==> config.mk <==
export PLATFORM = asap7
export DESIGN_NAME = strobe_monitor_flat
export DESIGN_NICKNAME = d
export VERILOG_FILES = /design/src/rtl/strobe_monitor_if.sv /design/src/rtl/strobe_monitor.sv /design/src/flat_wrapper.sv
export SDC_FILE = /design/constraint.sdc
export NUM_CORES = 1
export LEC_CHECK = 0
export ABC_CLOCK_PERIOD_IN_PS = 830
export BUFFER_PORTS_ARGS = -buffer_cell BUFx2_ASAP7_75t_R
export CORE_UTILIZATION = 40
export CORNER = TC
export CTS_CLUSTER_DIAMETER = 50
export DETAILED_ROUTE_END_ITERATION = 16
export GPL_TIMING_DRIVEN = 0
export PLACE_DENSITY_LB_ADDON = 0.3
export SLEW_MARGIN = 15
export SYNTH_ARGS = -nofsm -noshare
export SYNTH_HDL_FRONTEND = slang
export SYNTH_SLANG_ARGS = --single-unit
export TNS_END_PERCENT = 50
==> constraint.sdc <==
# times in ps, capacitances in fF
create_clock -name clk -period 830 [get_ports clk]
set_input_delay 41.5 -clock clk [delete_from_list [all_inputs] [get_ports clk]]
set_output_delay 41.5 -clock clk [all_outputs]
set_load 1 [all_outputs]
==> src/rtl/strobe_monitor_if.sv <==
// Strobe-under-test and monitor report signals; the master side drives the strobe
// and observes the reports, the slave side is the monitor itself.
interface strobe_monitor_if #(
    parameter int CW = 10
);
    logic          strobe;
    logic [CW-1:0] period;
    logic          period_valid;
    logic          locked;
    logic          timeout;
    logic [7:0]    error_count;

    modport master (
        output strobe,
        input  period,
        input  period_valid,
        input  locked,
        input  timeout,
        input  error_count
    );

    modport slave (
        input  strobe,
        output period,
        output period_valid,
        output locked,
        output timeout,
        output error_count
    );
endinterface

==> src/rtl/strobe_monitor.sv <==
// Measures the interval between incoming one-clock strobes, tracks lock against an
// expected period with a tolerance window, and flags missing strobes.
module strobe_monitor #(
    parameter int EXPECTED   = 129,
    parameter int TOL        = 2,
    parameter int LOCK_COUNT = 4,
    parameter int CW         = 10
) (
    input  logic              clk,
    input  logic              reset_n,
    strobe_monitor_if.slave   bus
);

    localparam int GW = $clog2(LOCK_COUNT + 1);
    localparam logic [CW-1:0] WIN_LO  = CW'(EXPECTED - TOL);
    localparam logic [CW-1:0] WIN_HI  = CW'(EXPECTED + TOL);
    localparam logic [CW-1:0] CNT_MAX = '1;
    localparam logic [GW-1:0] LOCK_G  = GW'(LOCK_COUNT);

    typedef enum logic [1:0] {
        IDLE,
        HUNT,
        LOCKED
    } state_t;

    state_t        state;
    logic [CW-1:0] cnt;
    logic [GW-1:0] good;
    logic [GW-1:0] good_inc;
    logic [7:0]    err_inc;
    logic          in_window;
    logic          timeout_hit;

    // cnt reaches WIN_HI only once per gap, so the timeout cannot repeat within one gap
    always_comb begin
        in_window   = (cnt >= WIN_LO) && (cnt <= WIN_HI);
        timeout_hit = (state != IDLE) && !bus.strobe && (cnt == WIN_HI);
        good_inc    = good + 1'b1;
        err_inc     = (bus.error_count == 8'hFF) ? 8'hFF : bus.error_count + 8'd1;
    end

    always_ff @(posedge clk or negedge reset_n) begin
        if (!reset_n) begin
            cnt <= '0;
        end else if (bus.strobe) begin
            cnt <= CW'(1);
        end else if (cnt != CNT_MAX) begin
            cnt <= cnt + 1'b1;
        end
    end

    always_ff @(posedge clk or negedge reset_n) begin
        if (!reset_n) begin
            state            <= IDLE;
            good             <= '0;
            bus.period       <= '0;
            bus.period_valid <= 1'b0;
            bus.locked       <= 1'b0;
            bus.timeout      <= 1'b0;
            bus.error_count  <= 8'd0;
        end else begin
            bus.period_valid <= 1'b0;
            bus.timeout      <= 1'b0;

            // IDLE has no earlier strobe to measure from
            if (bus.strobe && (state != IDLE)) begin
                bus.period       <= cnt;
                bus.period_valid <= 1'b1;
            end

            case (state)
                IDLE: begin
                    if (bus.strobe) begin
                        state <= HUNT;
                        good  <= '0;
                    end
                end
                HUNT: begin
                    if (bus.strobe) begin
                        if (in_window) begin
                            good <= good_inc;
                            if (good_inc == LOCK_G) begin
                                state      <= LOCKED;
                                bus.locked <= 1'b1;
                            end
                        end else begin
                            good <= '0;
                        end
                    end else if (timeout_hit) begin
                        bus.timeout <= 1'b1;
                        good        <= '0;
                    end
                end
                LOCKED: begin
                    if ((bus.strobe && !in_window) || timeout_hit) begin
                        state           <= HUNT;
                        good            <= '0;
                        bus.locked      <= 1'b0;
                        bus.error_count <= err_inc;
                        bus.timeout     <= timeout_hit;
                    end
                end
                default: begin
                    state      <= IDLE;
                    good       <= '0;
                    bus.locked <= 1'b0;
                end
            endcase
        end
    end

endmodule
==> src/flat_wrapper.sv <==
// flat-port wrapper written by rule: the top's interface ports become plain ports
module strobe_monitor_flat 
#(
    parameter int EXPECTED   = 129,
    parameter int TOL        = 2,
    parameter int LOCK_COUNT = 4,
    parameter int CW         = 10
)
  (clk, reset_n, bus_strobe, bus_period, bus_period_valid, bus_locked, bus_timeout, bus_error_count);
  strobe_monitor_if #(.CW(CW)) bus_i ();
  input  logic clk;
  input  logic reset_n;
  input wire logic [$bits(bus_i.strobe)-1:0] bus_strobe;
  output wire logic [$bits(bus_i.period)-1:0] bus_period;
  output wire logic [$bits(bus_i.period_valid)-1:0] bus_period_valid;
  output wire logic [$bits(bus_i.locked)-1:0] bus_locked;
  output wire logic [$bits(bus_i.timeout)-1:0] bus_timeout;
  output wire logic [$bits(bus_i.error_count)-1:0] bus_error_count;
  assign bus_i.strobe = bus_strobe;
  assign bus_period = bus_i.period;
  assign bus_period_valid = bus_i.period_valid;
  assign bus_locked = bus_i.locked;
  assign bus_timeout = bus_i.timeout;
  assign bus_error_count = bus_i.error_count;
  strobe_monitor #(.EXPECTED(EXPECTED), .TOL(TOL), .LOCK_COUNT(LOCK_COUNT), .CW(CW)) u_core (.clk(clk), .reset_n(reset_n), .bus(bus_i));
endmodule
==> results.tsv, run 1 <==
metric	value	unit
outcome	complete, no violations	
first-pass GRT wire length	835	microns
CP Launch Type	register	
worst hold path type	primary input to async pin	
GRT Overall Usage	0.0576	
core area	70.5	sq um
clk root buf	BUFx2	
M4 GRT Util	0.0136	
Power Internal	66.3	uW
Port-buffer cells	22	
switching power	27.8	uW
post-layout min period	349	ps
Cell Area, Placed	33.8	sq um
TritonRoute pass-1 iters	4	
commonest non-fill, non-tap cell in the layout	INVx1	
number of routed nets with antenna violations	0	
post-route worst setup slack	481	ps
Crit-path slowest cell	DFFASRHQNx1	
Pwr Density	2710	nW/um^2
initial core utilization	0.410	
Final Net Count	270	
relative slew slack	0.507	
setup violators final	0	
pre-CTS setup slack	488	ps
Post-CTS Resized	0	
worst skew pair latency	52	ps
setup TNS	0	ps
Die Footprint	110	sq um
Mapped Avg Cell Area	0.142	sq um
f_max	2870	MHz
maximum VDD drop	0.588	mV
final count of hold timing violations	0	
Post-route DRC	0	
cts hold-fix bufs	0	
CP dominant cell by count	OR4x1	
Setup CP Type	register to register	
final wirelength	482	microns
placed wire-length estimate	358	microns
Global Route M2 Usage	0.134	
Max-Cap Viols	0	
total grt overflow	0	
fin area	34.8	sq um
io pins	24	
Worst-path clk slew	34	ps
Die Y	10.5	microns
WP data arrival	381	ps
clk sink count	36	
worst-path fanout max	10	
Ys Warns	1	
Tcrit/Tclk final	0.420	
clock buffer depth	2	
Sequential Power Share	0.415	
vias in the first global route	1868	
share of cells above drive strength 1	0.276	
Cell Area, Synth	28.9	sq um
Slew Limit Fails	0	
number of DRC markers in iteration 0	50	
FF+latch count, synth	36	
Clock power frac	0.396	
worst slew pin tran	158	ps
diode count	0	
pin count of the biggest net entering global routing	37	
TritonCTS buffer count	5	
share of total power in combinational logic	0.189	
CP max stage delay	82	ps
switching portion of total power	0.295	
GR peak layer	M2	
Leakage	25.6	nW
H-tree depth	2	
most frequent cells in the layout	INVx1, DFFASRHQNx1, TIEHIx1	
final weighted congestion in routability-driven placement	0.529	
sequential area share after synthesis	0.472	
GR M3 Demand/Resource	0.112	
Layout area overhead	20.4	%
crit-path cells	OR4x1 -> OR4x1 -> AO32x1 -> BUFx6f -> BUFx12f -> OR3x1 -> AOI22x1	
Core Rows	31	
Via Count	1951	
post-CTS setup buffers	0	
vias per inst	5.91	
post-synthesis cell count	203	
wire length per cell	1.46	microns
critical path endpoint category	register	
unrepaired setup endpoints after global routing	no	
CTS tree	built	
Die Wd	10.5	microns
Critical Path RT	863	ps
Unique masters post-synth	33	
Setup Skew	4.72	ps
-- stage by stage --
step	hold slack [ps]	utilization	std cells	total power [mW]
final	11.1	0.493	330	0.0941
after global placement	60.0	0.480	322	0.0580
after detailed placement	61.6	0.480	322	0.0582
after global routing	13.8	0.493	330	0.0976
after CTS	15.2	0.493	330	0.0950
after floorplan	20.3	-	238	0.0535
-- flip-flops by register name (all words and copies together) (netlist names) --
register / cells
u_core.good: 3
u_core.bus.timeout: 1
u_core.cnt: 10
u_core.state: 2
u_core.bus.error_count: 8
u_core.bus.period: 10
u_core.bus.period_valid: 1
u_core.bus.locked: 1
-- logic make-up after synthesis --
family | synth area share
AOI/OAI and AO/OA | 0.199
xor gates and xnor gates | 0.0167
buffers and inverters | 0.106
other | 0.00151
and+or+nand+nor | 0.204
DFF | 0.472
-- synth_stat cells (all sizes together) --
| library cell | number | share of area |
|---|---|---|
| AO32 | 2 | 0.0081 |
| OA21 | 11 | 0.039 |
| OAI22 | 1 | 0.0050 |
| NAND3 | 1 | 0.0056 |
| NOR2 | 7 | 0.021 |
| AO221 | 1 | 0.0050 |
| AND3 | 5 | 0.015 |
| TIEHI | 1 | 0.0015 |
| AOI211 | 2 | 0.012 |
| AO21 | 17 | 0.051 |
| NAND2 | 16 | 0.050 |
| NOR3 | 2 | 0.011 |
| AOI22 | 1 | 0.0050 |
| OR4 | 4 | 0.014 |
| AND5 | 3 | 0.012 |
| OR3 | 9 | 0.027 |
| DFFASRHQN | 36 | 0.47 |
| INV | 39 | 0.059 |
| OA211 | 7 | 0.028 |
| OAI21 | 4 | 0.016 |
| AND4 | 3 | 0.012 |
| BUF | 10 | 0.047 |
| XNOR2 | 3 | 0.017 |
| OR2 | 3 | 0.0091 |
| AOI21 | 6 | 0.024 |
| AO22 | 1 | 0.0045 |
| AND2 | 6 | 0.018 |
| OR5 | 2 | 0.0086 |
-- routing by layer --
layer / share of wire / vias up / wire length, microns
M7: 0 / - / 0
M2: 0.43 / 1105 / 205
M4: 0.048 / 20 / 23
M6: 0 / 0 / 0
M1: - / 767 / -
M3: 0.48 / 59 / 231
M5: 0.041 / 0 / 20
-- critical path: cells and delay by family, from the launching register on --
kind,cells,cell delay [ps]
AOI/OAI and AO/OA,2,53
buffers and inverters,2,45
DFF,1,82
and+or+nand+nor,3,143
-- power by group through the flow --
stage / registers, mW / logic (mW) / clock network [mW]
5_1_grt: 0.0392 / 0.0189 / 0.0395
3_5_place_dp: 0.0403 / 0.0179 / 0
3_3_place_gp: 0.0403 / 0.0177 / 0
4_1_cts: 0.0391 / 0.0179 / 0.0380
6_report: 0.0391 / 0.0178 / 0.0372
2_1_floorplan: 0.0402 / 0.0133 / 0
-- cell type report --
| class | count | area [sq um] |
|---|---|---|
| well taps | 62 | 1.81 |
| fillers | 392 | 35.7 |
| inverters | 39 | 1.71 |
| plain buffers | 10 | 1.36 |
| flip-flops and latches | 36 | 13.6 |
| clock buffers | 8 | 0.948 |
| tie cells | 36 | 1.57 |
| repair buffers | 22 | 1.60 |
| multi-input cells | 117 | 12.1 |
-- path summary, 6_finish.rpt --
kind / cells after the start / endpoint / from / slack, ps
setup / recovery: 7 / u_core.bus.locked$_DFFE_PN0P_ / u_core.cnt[3]$_DFFE_PN0P_ / 481
hold / removal: 1 / u_core.bus.error_count[4]$_DFFE_PN0P_ / reset_n / 11
setup reg to reg: 7 / u_core.bus.locked$_DFFE_PN0P_ / u_core.cnt[3]$_DFFE_PN0P_ / 481
hold reg to reg: 1 / u_core.bus.locked$_DFFE_PN0P_ / u_core.bus.locked$_DFFE_PN0P_ / 59
max in group asynchronous: 1 / u_core.good[1]$_DFFE_PN0P_ / reset_n / 783
min in group clk: 3 / u_core.bus.period[1]$_DFFE_PN0P_ / bus_strobe / 31
Note: power is estimated with default switching activity, not from simulation.
==> run 2, diff against run 1 <==
Settings changed: ABC_CLOCK_PERIOD_IN_PS 830 to 310.
Clock period 830 ps to 310 ps, I/O delays scaled along.
==> results.tsv, run 2 (synthesized netlist as in run 1, its figures left out) <==
metric	value	unit	change
outcome	complete, no violations		unchanged
worst skew pair latency	54	ps	was 52 ps
multi-input logic area	12.1	sq um	unchanged
clk root buf	BUFx2		unchanged
final count of hold timing violations	0		unchanged
first-pass GRT wire length	842	microns	was 835 microns
Die Footprint	110	sq um	unchanged
worst-path fanout max	10		unchanged
Via Count	2036		was 1,951
io pins	24		unchanged
TritonCTS buffer count	5		unchanged
worst hold path type	primary input to async pin		unchanged
most frequent cells in the layout	INVx1, DFFASRHQNx1, TIEHIx1		unchanged
CP top delay family	simple AND/OR/NAND/NOR gates		unchanged
Layout area overhead	26.6	%	was 20.4%
final wirelength	498	microns	was 482 microns
final weighted congestion in routability-driven placement	0.541		was 0.529
M4 wire length	29	microns	was 23 microns
setup violators final	0		unchanged
worst slew pin tran	156	ps	was 158 ps
commonest non-fill, non-tap cell in the layout	INVx1		unchanged
wire length per cell	1.42	microns	was 1.46 microns
Leakage	28.9	nW	was 25.6 nW
WP data arrival	342	ps	was 381 ps
share of cells above drive strength 1	0.326		was 0.276
Critical Path RT	343	ps	was 863 ps
TritonRoute pass-1 iters	4		unchanged
Setup CP Type	register to register		unchanged
initial core utilization	0.410		unchanged
FF/Latch Area	13.6	sq um	unchanged
CP max stage delay	65	ps	was 82 ps
Port-buffer cells	22		unchanged
vias in the first global route	1851		was 1,868
Tcrit/Tclk final	0.996		was 0.420
CTS tree	built		unchanged
M2 Wirelength	202	microns	was 205 microns
Core Rows	31		unchanged
R2R Path Start	u_core.cnt[1]$_DFFE_PN0P_		was u_core.cnt[3]$_DFFE_PN0P_
number of routed nets with antenna violations	0		unchanged
core area	70.5	sq um	unchanged
Worst Reg2Reg Path Length in Cells	8		was 7
Slew Limit Fails	0		unchanged
relative slew slack	0.512		was 0.507
Crit-path slowest cell	DFFASRHQNx1		unchanged
H-tree depth	2		unchanged
unrepaired setup endpoints after global routing	yes		was no
FF-to-FF setup slack	1	ps	was 481 ps
Worst-path clk slew	32	ps	was 34 ps
pin count of the biggest net entering global routing	37		unchanged
clk sink count	36		unchanged
crit-path cells	BUFx6f -> OR3x1 -> OR4x1 -> AO32x1 -> BUFx6f -> BUFx12f -> OR3x1 -> AOI22x1		was OR4x1 -> OR4x1 -> AO32x1 -> BUFx6f -> BUFx12f -> OR3x1 -> AOI22x1
Top Registers	u_core.bus.period: 10 flops, u_core.cnt: 10 flops, u_core.bus.error_count: 8 flops		unchanged
CP Buf/Inv Count	3		was 2
vias per inst	5.82		was 5.91
GRT Overall Usage	0.0581		was 0.0576
diode count	0		unchanged
CP Launch Type	register		unchanged
placed cells	322		unchanged
Setup Skew	5.87	ps	was 4.72 ps
Max-Cap Viols	0		unchanged
Final Power	257	uW	was 94.1 uW
Die Y	10.5	microns	unchanged
f_max	3240	MHz	was 2870 MHz
Pwr Density	7020	nW/um^2	was 2710 nW/um^2
number of DRC markers in iteration 0	37		was 50
Post-Layout Cell Count	350		was 330
post-layout min period	309	ps	was 349 ps
Final Net Count	290		was 270
filler instances	368		was 392
clock buffer depth	2		unchanged
Post-route DRC	0		unchanged
Die Wd	10.5	microns	unchanged
placed wire-length estimate	349	microns	was 358 microns
maximum VDD drop	1.91	mV	was 0.588 mV
critical path endpoint category	register		unchanged
total grt overflow	0		unchanged
WL M3	245	microns	was 231 microns
reg-to-reg critical path endpoint	u_core.bus.locked$_DFFE_PN0P_		unchanged
## run 2: cell types whose count changed in the layout (fill, tap and decap cells not counted)
cell	change
BUFx2	+1
BUFx6f	+1
BUFx3	+18
## run 2: timing repair
action                                 CTS  global route
setup buffers                           13             7
endpoints found under the hold margin   36             0
pin swaps                                4             4
gates resized for setup                  0             0
setup endpoints to repair               14             2
hold buffers                             1             0
## run 2: layout make-up
| type | count | area share |
|---|---|---|
| Inverter | 39 | 0.0467 |
| Sequential cell | 36 | 0.373 |
| Multi-Input combinational cell | 117 | 0.332 |
| Buffer | 10 | 0.0371 |
| Timing Repair Buffer | 42 | 0.0929 |
| Tap cell | 62 | 0.0494 |
| Clock buffer | 8 | 0.0259 |
| Tie cell | 36 | 0.0431 |
## run 2: how the worst max path moves through the flow
stage	startpoint	endpoint	slack, ps	depth (start not counted)
floorplan	u_core.cnt[3]$_DFFE_PN0P_	u_core.bus.locked$_DFFE_PN0P_	-14	7
global placement	u_core.cnt[3]$_DFFE_PN0P_	u_core.bus.locked$_DFFE_PN0P_	-29	7
detailed placement	u_core.cnt[5]$_DFFE_PN0P_	u_core.bus.locked$_DFFE_PN0P_	-29	7
CTS	u_core.cnt[2]$_DFFE_PN0P_	u_core.bus.locked$_DFFE_PN0P_	1	8
global route	u_core.cnt[1]$_DFFE_PN0P_	u_core.bus.locked$_DFFE_PN0P_	-3	8
finish	u_core.cnt[1]$_DFFE_PN0P_	u_core.bus.locked$_DFFE_PN0P_	1	8
## run 2: where the power goes
| group | total, mW | switching [mW] | leakage, nW | internal, mW |
|---|---|---|---|---|
| sequential | 0.104 | 0.00230 | 5.85 | 0.102 |
| combinational | 0.0526 | 0.0273 | 21.9 | 0.0253 |
| clock | 0.0994 | 0.0454 | 1.19 | 0.0540 |
## run 2: through the flow
| step | hold slack [ps] | TNS, ps | area (sq um) | utilization | setup slack, ps |
|---|---|---|---|---|---|
| final | 1.67 | 0 | 36.6 | 0.519 | 1.25 |
| after global routing | 5.53 | -2.60 | 36.6 | 0.519 | -2.60 |
| after CTS | 3.94 | 0 | 36.0 | 0.510 | 1.35 |
| after detailed placement | 50.4 | -108 | 33.8 | 0.480 | -29.5 |
| after global placement | 49.4 | -101 | 33.8 | 0.480 | -29.5 |
| after floorplan | -5.66 | -14.0 | 30.4 | - | -14.0 |
## run 2: per-layer routing
layer,vias to the layer above,share of wire,track usage
M7,-,0,0
M6,0,0,0
M5,0,0.042,0.0264
M4,25,0.058,0.0121
M3,86,0.49,0.112
M2,1118,0.41,0.135
M1,807,-,-
==> run 3, diff against run 2 <==
Settings changed: ABC_CLOCK_PERIOD_IN_PS 310 to 360, SLEW_MARGIN 15 to default.
Clock period 310 ps to 360 ps, I/O delays scaled along.
==> results.tsv, run 3 (synthesized netlist as in run 1, its figures left out) <==
metric	value	unit	change
outcome	complete, no violations		unchanged
H-tree depth	2		unchanged
setup violators final	0		unchanged
critical path endpoint category	register		unchanged
first-pass GRT wire length	837	microns	was 842 microns
fin area	34.8	sq um	was 36.6 sq um
Top Registers	u_core.bus.period: 10 flops, u_core.cnt: 10 flops, u_core.bus.error_count: 8 flops		unchanged
wire length per cell	1.45	microns	was 1.42 microns
io pins	24		unchanged
M4 wire length	21	microns	was 29 microns
vias per inst	5.94		was 5.82
clock buffer depth	2		unchanged
Max-Cap Viols	0		unchanged
GR M3 Demand/Resource	0.113		was 0.112
Die Wd	10.5	microns	unchanged
GRT Overall Usage	0.0577		was 0.0581
core area	70.5	sq um	unchanged
Layout area overhead	20.6	%	was 26.6%
CP dominant cell by count	OR4x1		
number of routed nets with antenna violations	0		unchanged
final wirelength	480	microns	was 498 microns
final weighted congestion in routability-driven placement	0.529		was 0.541
total grt overflow	0		unchanged
Setup CP Type	register to register		unchanged
WP data arrival	381	ps	was 342 ps
worst skew pair latency	52	ps	was 54 ps
M4 GRT Util	0.0136		was 0.0121
worst-path fanout max	10		unchanged
GR peak layer	M2		unchanged
M2 Wirelength	203	microns	was 202 microns
clk root buf	BUFx2		unchanged
Worst-path clk slew	34	ps	was 32 ps
worst slew pin tran	157	ps	was 156 ps
Core Rows	31		unchanged
clk sink count	36		unchanged
Slew Limit Fails	0		unchanged
commonest non-fill, non-tap cell in the layout	INVx1		unchanged
setup TNS	0	ps	unchanged
Crit-path slowest cell	DFFASRHQNx1		unchanged
Cell Area, Placed	33.8	sq um	unchanged
diode count	0		unchanged
R2R Path Start	u_core.cnt[3]$_DFFE_PN0P_		was u_core.cnt[1]$_DFFE_PN0P_
crit-path cells	OR4x1 -> OR4x1 -> AO32x1 -> BUFx6f -> BUFx12f -> OR3x1 -> AOI22x1		was BUFx6f -> OR3x1 -> OR4x1 -> AO32x1 -> BUFx6f -> BUFx12f -> OR3x1 -> AOI22x1
vias in the first global route	1878		was 1,851
filler instances	392		was 368
TritonCTS buffer count	5		unchanged
number of DRC markers in iteration 0	50		was 37
Leakage	25.6	nW	was 28.9 nW
Die Footprint	110	sq um	unchanged
post-CTS setup buffers	0		was 13
Final Power	217	uW	was 257 uW
Setup Skew	4.56	ps	was 5.87 ps
most frequent cells in the layout	INVx1, DFFASRHQNx1, TIEHIx1		unchanged
share of cells above drive strength 1	0.279		was 0.326
Worst Setup SP	u_core.cnt[3]$_DFFE_PN0P_		was u_core.cnt[1]$_DFFE_PN0P_
WL M3	234	microns	was 245 microns
Critical Path RT	393	ps	was 343 ps
maximum VDD drop	1.35	mV	was 1.91 mV
CP top delay family	simple AND/OR/NAND/NOR gates		unchanged
unrepaired setup endpoints after global routing	no		was yes
CP max stage delay	82	ps	was 65 ps
post-layout min period	348	ps	was 309 ps
relative slew slack	0.510		was 0.512
CTS tree	built		unchanged
placed wire-length estimate	358	microns	was 349 microns
pin count of the biggest net entering global routing	37		unchanged
Port-buffer cells	22		unchanged
CP Buf/Inv Count	2		was 3
Post-route DRC	0		unchanged
Via Count	1965		was 2,036
final count of hold timing violations	0		unchanged
initial core utilization	0.410		unchanged
Tcrit/Tclk final	0.968		was 0.996
Global Route M2 Usage	0.132		was 0.135
final core occ	0.494		was 0.519
Pwr Density	6220	nW/um^2	was 7020 nW/um^2
Die Y	10.5	microns	unchanged
CP Launch Type	register		unchanged
FF-to-FF setup slack	12	ps	was 1 ps
TritonRoute pass-1 iters	4		unchanged
worst hold path type	primary input to async pin		unchanged
Final Net Count	271		was 290
f_max	2870	MHz	was 3240 MHz
==> run 3: cell types whose count changed in the layout (fill, tap and decap cells not counted), sizes merged <==
cell	delta
BUF	-19
==> run 3: power breakdown <==
group / switching, mW / total (mW) / internal (mW)
Clock: 0.0391 / 0.0857 / 0.0465
Sequential: 0.00212 / 0.0901 / 0.0880
Combinational: 0.0227 / 0.0411 / 0.0185
==> run 3: what timing repair did <==
item / in CTS / in global routing
hold buffers: 1 / 0
resized for setup: 0 / 0
endpoints found under the hold margin: 36 / 0
==> run 3: metrics by stage <==
step	setup WS, ps	cells	hold slack [ps]
5_1_grt	3.79	331	5.06
3_3_place_gp	17.3	322	51.5
3_5_place_dp	18.1	322	53.1
4_1_cts	14.3	331	6.26
6_report	11.6	331	3.33
2_1_floorplan	32.1	238	-3.16
==> run 3: layout make-up <==
type	count	area, sq um	area share
sequential	36	13.6	0.392
multi-input combinational	117	12.1	0.348
tap	62	1.81	0.0519
inverter	39	1.71	0.0490
timing repair buffer	23	1.68	0.0481
tie	36	1.57	0.0452
buffer	10	1.36	0.0389
clock buffer	8	0.948	0.0272
==> run 3: path summary, 6_finish.rpt <==
path,end,depth (start not counted)
hold / removal,u_core.bus.error_count[4]$_DFFE_PN0P_,2
setup / recovery,u_core.bus.locked$_DFFE_PN0P_,7
setup reg to reg,u_core.bus.locked$_DFFE_PN0P_,7
min in group clk,u_core.bus.period[1]$_DFFE_PN0P_,3
max in group asynchronous,u_core.good[1]$_DFFE_PN0P_,2
hold reg to reg,u_core.bus.locked$_DFFE_PN0P_,1
==> run 3: metal layers <==
layer  vias to the layer above  part of all wire
M1                         769                 -
M7                           -                 0
M2                        1123              0.42
M6                           0                 0
M4                          20             0.044
M3                          53              0.49
M5                           0             0.042
